**config.mk**
```make
export PLATFORM = ihp-sg13g2
export DESIGN_NAME = sonic_vc_rl_tx_adapter
export DESIGN_NICKNAME = d
export VERILOG_FILES = /design/src/rtl/sonic_vc_rl_tx_adapter.sv
export SDC_FILE = /design/constraint.sdc
export NUM_CORES = 1
export LEC_CHECK = 0
export BUFFER_PORTS_ARGS = -buffer_cell sg13g2_buf_2
export CELL_PAD_IN_SITES_DETAIL_PLACEMENT = 1
export CELL_PAD_IN_SITES_GLOBAL_PLACEMENT = 2
export CORE_AREA = 30 30 229 232
export CTS_BUF_LIST = sg13g2_buf_4 sg13g2_buf_8
export DETAILED_ROUTE_END_ITERATION = 8
export DIE_AREA = 0 0 259 262
export PLACE_DENSITY_LB_ADDON = 0.1
export SETUP_SLACK_MARGIN = 0.5
export SLEW_MARGIN = 20
export SYNTH_ARGS = -nofsm -noshare
export SYNTH_HDL_FRONTEND = slang
export SYNTH_SLANG_ARGS = --single-unit
```
**constraint.sdc**
```tcl
create_clock -name clk -period 1.7 [get_ports clk]
set_input_delay 0.255 -clock clk [delete_from_list [all_inputs] [get_ports clk]]
set_output_delay 0.255 -clock clk [all_outputs]
set_load 0.03 [all_outputs]
```
**src/rtl/sonic_vc_rl_tx_adapter.sv**
```systemverilog
// Avalon-ST ready-latency adapter: RL0 source to RL-N sink, one-cycle registered path.
// A framing checker marks beats that break SOP/EOP ordering on out_error and framing_err.
module sonic_vc_rl_tx_adapter #(
  parameter int DATA_WIDTH    = 128,
  parameter int EMPTY_WIDTH   = 2,
  parameter int READY_LATENCY = 2
) (
  input  logic                   clk,
  input  logic                   reset_n,
  output logic                   in_ready,
  input  logic                   in_valid,
  input  logic [DATA_WIDTH-1:0]  in_data,
  input  logic                   in_error,
  input  logic                   in_startofpacket,
  input  logic                   in_endofpacket,
  input  logic [EMPTY_WIDTH-1:0] in_empty,
  input  logic                   out_ready,
  output logic                   out_valid,
  output logic [DATA_WIDTH-1:0]  out_data,
  output logic                   out_error,
  output logic                   out_startofpacket,
  output logic                   out_endofpacket,
  output logic [EMPTY_WIDTH-1:0] out_empty,
  output logic                   framing_err
);

  typedef enum logic [0:0] {
    ST_IDLE   = 1'b0,
    ST_IN_PKT = 1'b1
  } frame_state_t;

  frame_state_t frame_state_r;
  logic         grant_s;
  logic         accept_s;
  logic         malformed_s;

  // A beat is malformed when SOP arrives inside a packet or is missing outside one.
  function automatic logic beat_malformed(input frame_state_t st, input logic sop);
    logic bad;
    case (st)
      ST_IDLE:   bad = ~sop;
      ST_IN_PKT: bad = sop;
      default:   bad = 1'b1;
    endcase
    return bad;
  endfunction

  generate
    if (READY_LATENCY == 1) begin : g_rl1
      assign grant_s = out_ready;
    end else begin : g_rln
      logic [READY_LATENCY-2:0] rdy_pipe;

      // Delay out_ready by N-1 cycles so acceptance lands N cycles after the sink's ready.
      always_ff @(posedge clk or negedge reset_n) begin
        if (!reset_n) begin
          rdy_pipe <= '0;
        end else begin
          rdy_pipe[0] <= out_ready;
          for (int i = 1; i < READY_LATENCY - 1; i++) begin
            rdy_pipe[i] <= rdy_pipe[i-1];
          end
        end
      end

      assign grant_s = rdy_pipe[READY_LATENCY-2];
    end
  endgenerate

  assign in_ready = grant_s;

  // Acceptance and framing verdict for the beat presented this cycle.
  always_comb begin
    accept_s    = 1'b0;
    malformed_s = 1'b0;
    if (in_valid && grant_s) begin
      accept_s    = 1'b1;
      malformed_s = beat_malformed(frame_state_r, in_startofpacket);
    end else begin
      accept_s    = 1'b0;
      malformed_s = 1'b0;
    end
  end

  // Framing state and output registers; payload holds when nothing is accepted.
  always_ff @(posedge clk or negedge reset_n) begin
    if (!reset_n) begin
      frame_state_r     <= ST_IDLE;
      out_valid         <= 1'b0;
      out_data          <= '0;
      out_error         <= 1'b0;
      out_startofpacket <= 1'b0;
      out_endofpacket   <= 1'b0;
      out_empty         <= '0;
      framing_err       <= 1'b0;
    end else begin
      out_valid   <= accept_s;
      framing_err <= accept_s & malformed_s;
      if (accept_s) begin
        out_data          <= in_data;
        out_error         <= in_error | malformed_s;
        out_startofpacket <= in_startofpacket;
        out_endofpacket   <= in_endofpacket;
        out_empty         <= in_empty;
        // Every transition, flagged or not, resolves to IDLE on EOP and IN_PKT otherwise.
        frame_state_r     <= in_endofpacket ? ST_IDLE : ST_IN_PKT;
      end
    end
  end

endmodule

```
==> results of run 1 <==
## layout make-up
cell class	instances	area [µm²]	share of cell area
Clock buffer	49	1160	0.0871
Sequential cell	137	6710	0.506
Clock inverter	9	49.0	0.00369
Timing Repair Buffer	319	2870	0.216
Inverter	2	23.6	0.00178
Multi-Input combinational cell	139	2470	0.186
## synthesized netlist by cell type
| library cell | number | area, µm² |
|---|---|---|
| sg13g2_buf_16 | 10 | 454 |
| sg13g2_o21ai_1 | 1 | 9.07 |
| sg13g2_dfrbpq_1 | 137 | 6710 |
| sg13g2_nand2_1 | 1 | 7.26 |
| sg13g2_inv_1 | 1 | 5.44 |
| sg13g2_a22oi_1 | 1 | 10.8 |
| sg13g2_mux2_2 | 3 | 59.9 |
| sg13g2_nor2_1 | 2 | 14.5 |
| sg13g2_buf_8 | 4 | 94.3 |
| sg13g2_mux2_1 | 129 | 2340 |
| sg13g2_inv_8 | 1 | 18.1 |
| sg13g2_nand2_2 | 1 | 10.9 |
| sg13g2_xor2_1 | 1 | 14.5 |
## state kept, by name (all words and copies together), names as in the netlist
name / count
out_empty: 2
frame_state_r: 1
out_startofpacket: 1
out_valid: 1
out_endofpacket: 1
out_data: 128
framing_err: 1
out_error: 1
in_ready: 1
## power by group
group / switching, mW / internal, mW / total, mW
registers: 0.152 / 4.86 / 5.01
clock network: 1.05 / 2.12 / 3.17
logic: 0.786 / 0.588 / 1.37
## per-layer routing
metal	vias to the layer above	track usage	wire length (µm)
Metal1	1862	-	-
Metal2	1687	0.109	12700
Metal3	4	0.106	15300
Metal4	0	0	22
Metal5	-	0	0
## kinds of logic (layout without fill, tap and decap cells)
logic type | Yosys count | count (layout) | synth area share
buf+inv | 16 | 379 | 0.0586
mux | 132 | 132 | 0.246
flops | 137 | 137 | 0.688
compound gates | 2 | 2 | 0.00204
simple gates | 4 | 4 | 0.00335
xor+xnor | 1 | 1 | 0.00149
## metrics by stage
stage	util	instances	cell area [µm²]	hold WS (ns)	total power, mW
after global placement	0.303	597	12100	0.285	6.44
final	0.333	655	13300	0.0458	9.56
after global routing	0.333	655	13300	0.00940	9.91
after floorplan	-	292	9750	0.270	5.81
after detailed placement	0.303	597	12100	0.291	6.45
after CTS	0.333	655	13300	0.0170	9.67
## final timing paths
path / depth (start not counted) / endpoint
max: 5 / out_data[3]$_DFFE_PN0P_
min: 1 / in_ready$_DFF_PN0_
max reg2reg: 5 / out_data[3]$_DFFE_PN0P_
min reg2reg: 2 / frame_state_r$_DFFE_PN0P_
max in group asynchronous: 3 / out_data[16]$_DFFE_PN0P_
min in group asynchronous: 2 / out_data[66]$_DFFE_PN0P_
## repair_timing
| item | in CTS | in global routing |
|---|---|---|
| hold endpoints to repair | 0 | 0 |
| endpoints found under the setup margin | 8 | 7 |
| setup buffers | 0 | 0 |
| gates resized for setup | 1 | 1 |
| hold buffers | 0 | 0 |
==> implementation parameters, run 1 <==
Parameter                              Value

Worst hold path
  Worst hold path class    in2reg
  Hold Crit Start    out_ready

Synth
  Sequential share of the synthesized area    0.688
  Cell count after synthesis    292
  Flip-flop and latch count after synthesis    137
  Area of the mapped netlist    9750 µm²
  Mean Syn Cell Area    33.4 µm²
  Post-synthesis cell type count    13
  Yosys warnings    1
  Net count after synthesis    429

CTS
  Clock tree from TritonCTS    built
  Cell chosen for the clock root    sg13g2_buf_8
  Maximum buffer depth of the clock tree    3
  TritonCTS Buffers    49
  CTS clk-pin slew, worst paths    0.03 ns
  Worst-Skew Late Latency    0.30 ns
  Clock sink count    137
  Htree depth    5

Route
  Final antenna-violating net count    0
  WL/cell    42.7 µm
  Pre-Repair DR Iteration Count    4
  Total Routed Length    28000 µm
  Vias post-DR    3553
  Per-cell via count in the routed design    5.42
  Initial DRC count    80
  Number of remaining DRC errors    0

STA
  Slew margin rel.    0.898
  Hold Fails Final Rpt    0
  Count of final max-slew check failures    0
  Finish-stage setup viols    0
  Fin Setup TNS    0 ns
  Ratio of final minimum period to clock period    0.639
  Max-fanout violation count    1
  Max Clock Skew    0.00266 ns
  Unrepaired setup endpoints after global routing    no
  Least-Margin Pin Slew    0.256 ns
  PnR worst setup slack    0.613 ns
  Maximum operating frequency    920 MHz
  Final worst path period need    1.09 ns

Global routing
  Global-route congestion overflow total    0
  First-pass GRT wire length    38100 µm
  Number of antenna violations at the first check in global routing    0
  Pin count of the biggest net entering global routing    17
  Via count of the first global-routing pass    4372
  Global-route usage over all layers    0.0538

Critical path
  Setup crit start kind    flop
  Cell breakdown of the critical path    nand2_2 -> inv_8 -> buf_8 -> buf_1 -> mux2_1
  Reg2reg start    in_ready$_DFF_PN0_
  CP endpoint kind    flop
  Crit path launch    in_ready$_DFF_PN0_
  Arrival time of the worst setup path    1.26 ns
  Startpoint-to-endpoint class of the critical path    reg2reg
  Top delay family on crit path    buffers and inverters
  Cell type of the slowest stage on the worst timing path    sg13g2_buf_1
  WP buf/inv    3
  Worst stage delay on the critical path    0.22 ns
  Data required time at the worst endpoint    1.88 ns
  Crit Path Max Fanout    8
  Worst R2R Setup Slack    0.61 ns

Place
  Detailed-placement wirelength estimate    23200 µm
  Routability congestion estimate from global placement    0.595
  Port bufs    272
  Dpl ws    0.384 ns

Floorplan
  Die footprint    67900 µm²
  Num rows    53
  Die width    259 µm
  I/O pins    273
  Core area    39800 µm²
  Number of tap cells added at floorplan    0
  Die Y    262 µm
  Starting density of the core    0.245

Power
  Leakage    1710 nW
  Cell Pwr Density    720 nW/µm²
  Max IR drop VDD    5.61 mV

Finish
  Ant. Diodes    0
  Fin nets    785
  Most common cell after layout, fill and taps aside    sg13g2_buf_2
  Synth-to-Final Area Change    36.2%
  Filler instances    2688
  Share of final-layout standard cells stronger than drive strength 1    0.515
  Most frequent cells in the layout    sg13g2_buf_2, sg13g2_dfrbpq_1, sg13g2_mux2_1, sg13g2_buf_8, sg13g2_buf_1

Run status
  Violated checks    fanout limit
  Run status    finished with violations

Job
  Max Cap Viol    0
Power figures use the tool's default switching activity.
==> inputs of run 2 (changes only) <==
==> constraint.sdc (replaced) <==
create_clock -name clk -period 0.9 [get_ports clk]
set_input_delay 0.135 -clock clk [delete_from_list [all_inputs] [get_ports clk]]
set_output_delay 0.135 -clock clk [all_outputs]
set_load 0.03 [all_outputs]
==> run 2 against run 1 <==
Critical path depth unchanged. Final cell count increased by 14%. The flow still finishes with violations (fanout limit). Die area unchanged. Register-to-register slack got worse by 0.53 ns. Routed wire length increased by 7.9%. Global-route usage increased by 0.40 points. Hold slack got worse by 0.044 ns. Via count increased by 8.6%. Flip-flop and latch count unchanged. First-iteration DRC count increased by 5.0%.
==> implementation parameters, run 2 (synthesis results as in run 1) <==
Parameter                              Value

Floorplan
  Die width    259 µm (unchanged)
  Core area    39800 µm² (unchanged)
  I/O pins    273 (unchanged)
  Starting density of the core    0.245 (unchanged)
  Die Y    262 µm (unchanged)
  Num rows    53 (unchanged)
  Die footprint    67900 µm² (unchanged)
  Number of tap cells added at floorplan    0 (unchanged)

Critical path
  Most used cell, CP    sg13g2_buf_16
  Top delay family on crit path    buffers and inverters (unchanged)
  Total stage count of the critical path    5 (unchanged)
  Worst stage delay on the critical path    0.18 ns (was 0.22 ns)
  Arrival time of the worst setup path    1.00 ns (was 1.26 ns)
  Data required time at the worst endpoint    1.08 ns (was 1.88 ns)
  Crit Path Max Fanout    7 (was 8)
  Cell breakdown of the critical path    nand2_2 -> inv_8 -> buf_16 -> buf_16 -> mux2_1 (was nand2_2 -> inv_8 -> buf_8 -> buf_1 -> mux2_1)
  Reg2Reg Depth    5 (unchanged)
  Cell type of the slowest stage on the worst timing path    sg13g2_dfrbpq_2 (was sg13g2_buf_1)
  CP endpoint kind    flop (unchanged)
  Setup crit start kind    flop (unchanged)
  Startpoint-to-endpoint class of the critical path    reg2reg (unchanged)
  WP buf/inv    3 (unchanged)

Place
  Port bufs    272 (unchanged)
  Detailed-placement wirelength estimate    23800 µm (was 23200 µm)
  Post-Place Cell Area    12400 µm² (was 12100 µm²)
  Inst Count DP    603 (was 597)
  Routability congestion estimate from global placement    0.594 (was 0.595)

CTS
  TritonCTS Buffers    49 (unchanged)
  Worst-Skew Late Latency    0.30 ns (about the same)
  Maximum buffer depth of the clock tree    3 (unchanged)
  Htree depth    5 (unchanged)
  Cell chosen for the clock root    sg13g2_buf_8 (unchanged)
  Hold buffers post-CTS    1 (was 0)
  Clock sink count    137 (unchanged)
  CTS clk-pin slew, worst paths    0.03 ns (about the same)
  Clock tree from TritonCTS    built (unchanged)

Run status
  Violated checks    fanout limit (unchanged)
  Run status    finished with violations (unchanged)

Route
  Vias post-DR    3860 (was 3553)
  Initial DRC count    84 (was 80)
  Final antenna-violating net count    0 (unchanged)
  Total Routed Length    30200 µm (was 28000 µm)
  Number of remaining DRC errors    0 (unchanged)
  Per-cell via count in the routed design    5.17 (was 5.42)
  Pre-Repair DR Iteration Count    3 (was 4)
  WL/cell    40.4 µm (was 42.7 µm)

Finish
  Synth-to-Final Area Change    74.9% (was 36.2%)
  Most frequent cells in the layout    sg13g2_buf_8, sg13g2_buf_2, sg13g2_dfrbpq_2, sg13g2_mux2_1, sg13g2_buf_1 (was sg13g2_buf_2, sg13g2_dfrbpq_1, sg13g2_mux2_1, sg13g2_buf_8, sg13g2_buf_1)
  Fin nets    876 (was 785)
  Post-route cell area    17100 µm² (was 13300 µm²)
  Filler instances    2448 (was 2688)
  Share of final-layout standard cells stronger than drive strength 1    0.681 (was 0.515)
  Max FFs per register    128 (unchanged)
  Most flops, register    out_data (unchanged)
  Largest registers    out_data (128), out_empty (2) (unchanged)
  Share of the core filled with cells in the final layout    0.428 (was 0.333)
  Ant. Diodes    0 (unchanged)
  Register area    6950 µm² (was 6710 µm²)
  Most common cell after layout, fill and taps aside    sg13g2_buf_8 (was sg13g2_buf_2)
  Area used by multi-input combinational logic    2470 µm² (unchanged)
  Final Instance Count excl. Fillers    747 (was 655)

Global routing
  Number of antenna violations at the first check in global routing    0 (unchanged)
  Pin count of the biggest net entering global routing    17 (unchanged)
  First-pass GRT wire length    41400 µm (was 38100 µm)
  Global-route usage over all layers    0.0578 (was 0.0538)
  Via count of the first global-routing pass    4705 (was 4372)
  Global-route congestion overflow total    0 (unchanged)

STA
  Maximum operating frequency    1220 MHz (was 920 MHz)
  Hold Fails Final Rpt    0 (unchanged)
  Count of final max-slew check failures    0 (unchanged)
  Ratio of final minimum period to clock period    0.911 (was 0.639)
  Final worst path period need    0.820 ns (was 1.09 ns)
  Unrepaired setup endpoints after global routing    yes (was no)
  Max Clock Skew    0.00307 ns (was 0.00266 ns)
  Fin Setup TNS    0 ns (unchanged)
  Max-fanout violation count    1 (unchanged)
  Least-Margin Pin Slew    0.231 ns (was 0.256 ns)
  Finish-stage setup viols    0 (unchanged)
  Slew margin rel.    0.908 (was 0.898)

Power
  Total Power    20.1 mW (was 9.56 mW)
  Leakage    1590 nW (was 1710 nW)
  Max IR drop VDD    26.9 mV (was 5.61 mV)
  Cell Pwr Density    1180 nW/µm² (was 720 nW/µm²)

Job
  Max Cap Viol    0 (unchanged)

Worst hold path
  Worst hold path class    in2reg (unchanged)
  Count of cells along the worst hold path    2 (was 1)
[run 2: path summary, 6_finish.rpt]
kind / from / endpoint / slack (ns)
max reg2reg: in_ready$_DFF_PN0_ / out_data[24]$_DFFE_PN0P_ / 0.08
max: in_ready$_DFF_PN0_ / out_data[24]$_DFFE_PN0P_ / 0.08
min in group asynchronous: reset_n / out_data[43]$_DFFE_PN0P_ / 0.07
max in group asynchronous: reset_n / out_data[114]$_DFFE_PN0P_ / 0.51
min reg2reg: frame_state_r$_DFFE_PN0P_ / frame_state_r$_DFFE_PN0P_ / 0.30
min: in_endofpacket / frame_state_r$_DFFE_PN0P_ / 0.002
[run 2: timing repair]
action	CTS	global route
setup buffers	56	28
resized for setup	450	11
hold endpoints to repair	29	46
endpoints found under the setup margin	341	275
[run 2: worst register-to-register path, delay by kind of cell, from the launching register on]
family / cells / stage delay (ns)
DFF: 1 / 0.18
and+or+nand+nor: 1 / 0.09
muxes: 1 / 0.16
buffers and inverters: 3 / 0.26
[run 2: cell type report]
type	count	share of cell area
clock buffers	49	0.0678
flip-flops and latches	137	0.408
inverters	2	0.00138
multi-input cells	139	0.145
repair buffers	410	0.375
clock inverters	10	0.00319
[run 2: power by group]
part / switching [mW] / internal (mW) / total (mW)
combinational: 1.62 / 2.60 / 4.22
sequential: 0.462 / 9.42 / 9.88
clock: 2.02 / 4.01 / 6.03
total: 4.10 / 16.0 / 20.1
[run 2: through the flow]
step           setup WS [ns]  hold slack [ns]
2_1_floorplan        0.00255            0.167
3_3_place_gp         -0.0122            0.228
3_5_place_dp         -0.0278            0.228
4_1_cts               0.0711          -0.0155
5_1_grt               0.0339          -0.0160
6_report              0.0802          0.00210
[run 2: metal layers]
| layer | global-route usage | routed length, µm | up-vias | share of wire |
|---|---|---|---|---|
| Metal1 | - | - | 2057 | - |
| Metal5 | 0 | 0 | - | 0 |
| Metal3 | 0.109 | 15700 | 2 | 0.52 |
| Metal2 | 0.122 | 14500 | 1801 | 0.48 |
| Metal4 | 0 | 2 | 0 | 0.000066 |
==> inputs of run 3 (changes only) <==
--- a/config.mk
+++ b/config.mk
@@ -5,7 +5,7 @@
 export SDC_FILE = /design/constraint.sdc
 export NUM_CORES = 1
 export LEC_CHECK = 0
-export BUFFER_PORTS_ARGS = -buffer_cell sg13g2_buf_2
+export BUFFER_PORTS_ARGS = -buffer_cell sg13g2_buf_1
 export CELL_PAD_IN_SITES_DETAIL_PLACEMENT = 1
 export CELL_PAD_IN_SITES_GLOBAL_PLACEMENT = 2
 export CORE_AREA = 30 30 229 232
==> run 3 against run 2 <==
The flow still finishes with violations (fanout limit). Via count about the same. Clock power is essentially flat. Setup slack worse by 0.015 ns. Critical path depth unchanged. Routed wire length is 2.2% lower. First-iteration DRC count grew 15%. Maximum frequency shrank 1.7%. Global-route usage shrank 0.16 points. Total power shrank 0.37%. Register-to-register slack hardly changed. Largest power group unchanged.
==> implementation parameters, run 3 (synthesis results as in run 1) <==
Parameter                              Value

STA
  Max-fanout violation count    1 (unchanged)
  Ratio of final minimum period to clock period    0.927 (was 0.911)
  Least-Margin Pin Slew    0.169 ns (was 0.231 ns)
  Slew margin rel.    0.933 (was 0.908)
  Fin Setup TNS    0 ns (unchanged)
  Hold Fails Final Rpt    0 (unchanged)
  Final Hold Slack    0.0199 ns (was 0.00210 ns)
  Finish-stage setup viols    0 (unchanged)
  Final worst path period need    0.834 ns (was 0.820 ns)
  Maximum operating frequency    1200 MHz (was 1220 MHz)
  Count of final max-slew check failures    0 (unchanged)
  Max Clock Skew    0.00450 ns (was 0.00307 ns)
  PnR worst setup slack    0.0657 ns (was 0.0802 ns)
  Unrepaired setup endpoints after global routing    yes (unchanged)

Finish
  Synth-to-Final Area Change    73.3% (was 74.9%)
  Ant. Diodes    0 (unchanged)
  Most frequent cells in the layout    sg13g2_buf_1, sg13g2_buf_8, sg13g2_dfrbpq_2, sg13g2_mux2_1, sg13g2_buf_16 (was sg13g2_buf_8, sg13g2_buf_2, sg13g2_dfrbpq_2, sg13g2_mux2_1, sg13g2_buf_1)
  Most common cell after layout, fill and taps aside    sg13g2_buf_1 (was sg13g2_buf_8)
  Largest registers    out_data (128), out_empty (2) (unchanged)
  Filler instances    2471 (was 2448)
  Share of the core filled with cells in the final layout    0.424 (was 0.428)
  Final Instance Count excl. Fillers    751 (was 747)
  Most flops, register    out_data (unchanged)
  Share of final-layout standard cells stronger than drive strength 1    0.499 (was 0.681)
  Fin nets    881 (was 876)
  Post-route cell area    16900 µm² (was 17100 µm²)
  Max FFs per register    128 (unchanged)

Critical path
  Worst stage delay on the critical path    0.18 ns (about the same)
  Data required time at the worst endpoint    1.08 ns (about the same)
  Startpoint-to-endpoint class of the critical path    reg2reg (unchanged)
  Reg2Reg Depth    5 (unchanged)
  CP endpoint kind    flop (unchanged)
  Crit Path Max Fanout    8 (was 7)
  Setup crit start kind    flop (unchanged)
  Cell type of the slowest stage on the worst timing path    sg13g2_dfrbpq_2 (unchanged)
  Arrival time of the worst setup path    1.02 ns (was 1.00 ns)
  Cell breakdown of the critical path    nand2_2 -> inv_8 -> buf_16 -> buf_1 -> mux2_1 (was nand2_2 -> inv_8 -> buf_16 -> buf_16 -> mux2_1)

Place
  Inst Count DP    602 (was 603)
  Port bufs    272 (unchanged)
  Dpl ws    -0.0202 ns (was -0.0278 ns)
  Detailed-placement wirelength estimate    23300 µm (was 23800 µm)
  Routability congestion estimate from global placement    0.592 (was 0.594)
  Post-Place Cell Area    12000 µm² (was 12400 µm²)

Route
  Max layer used    Metal4 (unchanged)
  Final antenna-violating net count    0 (unchanged)
  Pre-Repair DR Iteration Count    4 (was 3)
  Initial DRC count    97 (was 84)
  WL Metal2    14400 µm (was 14500 µm)
  Per-cell via count in the routed design    5.14 (was 5.17)
  Vias post-DR    3857 (was 3860)
  Number of remaining DRC errors    0 (unchanged)
  Wire length on Metal3    15100 µm (was 15700 µm)
  WL/cell    39.3 µm (was 40.4 µm)
  Total Routed Length    29500 µm (was 30200 µm)
  Metal4 wire length    52 µm (was 2 µm)

Floorplan
  Starting density of the core    0.245 (unchanged)
  Die footprint    67900 µm² (unchanged)
  Num rows    53 (unchanged)
  Core area    39800 µm² (unchanged)
  Number of tap cells added at floorplan    0 (unchanged)
  Die width    259 µm (unchanged)
  Die Y    262 µm (unchanged)
  I/O pins    273 (unchanged)

CTS
  Hold buffers post-CTS    1 (unchanged)
  Clock sink count    137 (unchanged)
  Clock tree from TritonCTS    built (unchanged)
  Htree depth    5 (unchanged)
  TritonCTS Buffers    49 (unchanged)
  Cell chosen for the clock root    sg13g2_buf_8 (unchanged)
  Worst-Skew Late Latency    0.30 ns (about the same)
  CTS clk-pin slew, worst paths    0.03 ns (about the same)
  Maximum buffer depth of the clock tree    3 (unchanged)

Power
  Leakage    1590 nW (about the same)
  Cell Pwr Density    1190 nW/µm² (was 1180 nW/µm²)
  Total Power    20.1 mW (about the same)
  Max IR drop VDD    18.7 mV (was 26.9 mV)

Worst hold path
  Worst hold path class    in2reg (unchanged)
  Count of cells along the worst hold path    2 (unchanged)

Global routing
  Global-route congestion overflow total    0 (unchanged)
  Global-route usage over all layers    0.0562 (was 0.0578)
  Via count of the first global-routing pass    4604 (was 4705)
  Number of antenna violations at the first check in global routing    0 (unchanged)
  Pin count of the biggest net entering global routing    17 (unchanged)
  First-pass GRT wire length    40400 µm (was 41400 µm)

Run status
  Run status    finished with violations (unchanged)
  Violated checks    fanout limit (unchanged)

Job
  Max Cap Viol    0 (unchanged)
run 3: area by class of cell:
class | instances | area [µm²] | share of cell area
Sequential cell | 137 | 6950 | 0.412
Timing Repair Buffer | 415 | 6240 | 0.369
Multi-Input combinational cell | 139 | 2470 | 0.146
Clock buffer | 49 | 1160 | 0.0684
Clock inverter | 9 | 49.0 | 0.00290
Inverter | 2 | 23.6 | 0.00140
run 3: routing by layer:
layer	GRT usage	up-vias
Metal1	-	2059
Metal2	0.123	1790
Metal5	0	-
Metal3	0.103	8
Metal4	0	0
run 3: timing repair:
item	CTS	global route
setup buffers	57	33
gates resized for setup	579	14
setup endpoints to repair	307	287
hold endpoints to repair	28	43
run 3: path summary, 6_finish.rpt:
check / start / end / slack, ns
max in group asynchronous: reset_n / out_data[38]$_DFFE_PN0P_ / 0.51
min in group asynchronous: reset_n / out_data[108]$_DFFE_PN0P_ / 0.14
setup / recovery: in_ready$_DFF_PN0_ / out_data[36]$_DFFE_PN0P_ / 0.07
hold / removal: in_endofpacket / frame_state_r$_DFFE_PN0P_ / 0.02
setup reg to reg: in_ready$_DFF_PN0_ / out_data[36]$_DFFE_PN0P_ / 0.07
hold reg to reg: frame_state_r$_DFFE_PN0P_ / frame_state_r$_DFFE_PN0P_ / 0.30
run 3: report_power, final:
group,internal (mW),total [mW],switching (mW)
registers,9.42,9.87,0.453
logic,2.55,4.16,1.62
clock network,4.01,6.02,2.01
run 3: worst max-delay path, delay by kind of cell (launching register included):
family,cells,cell delay [ns]
buffers and inverters,3,0.27
muxes,1,0.16
DFF,1,0.18
and+or+nand+nor,1,0.10
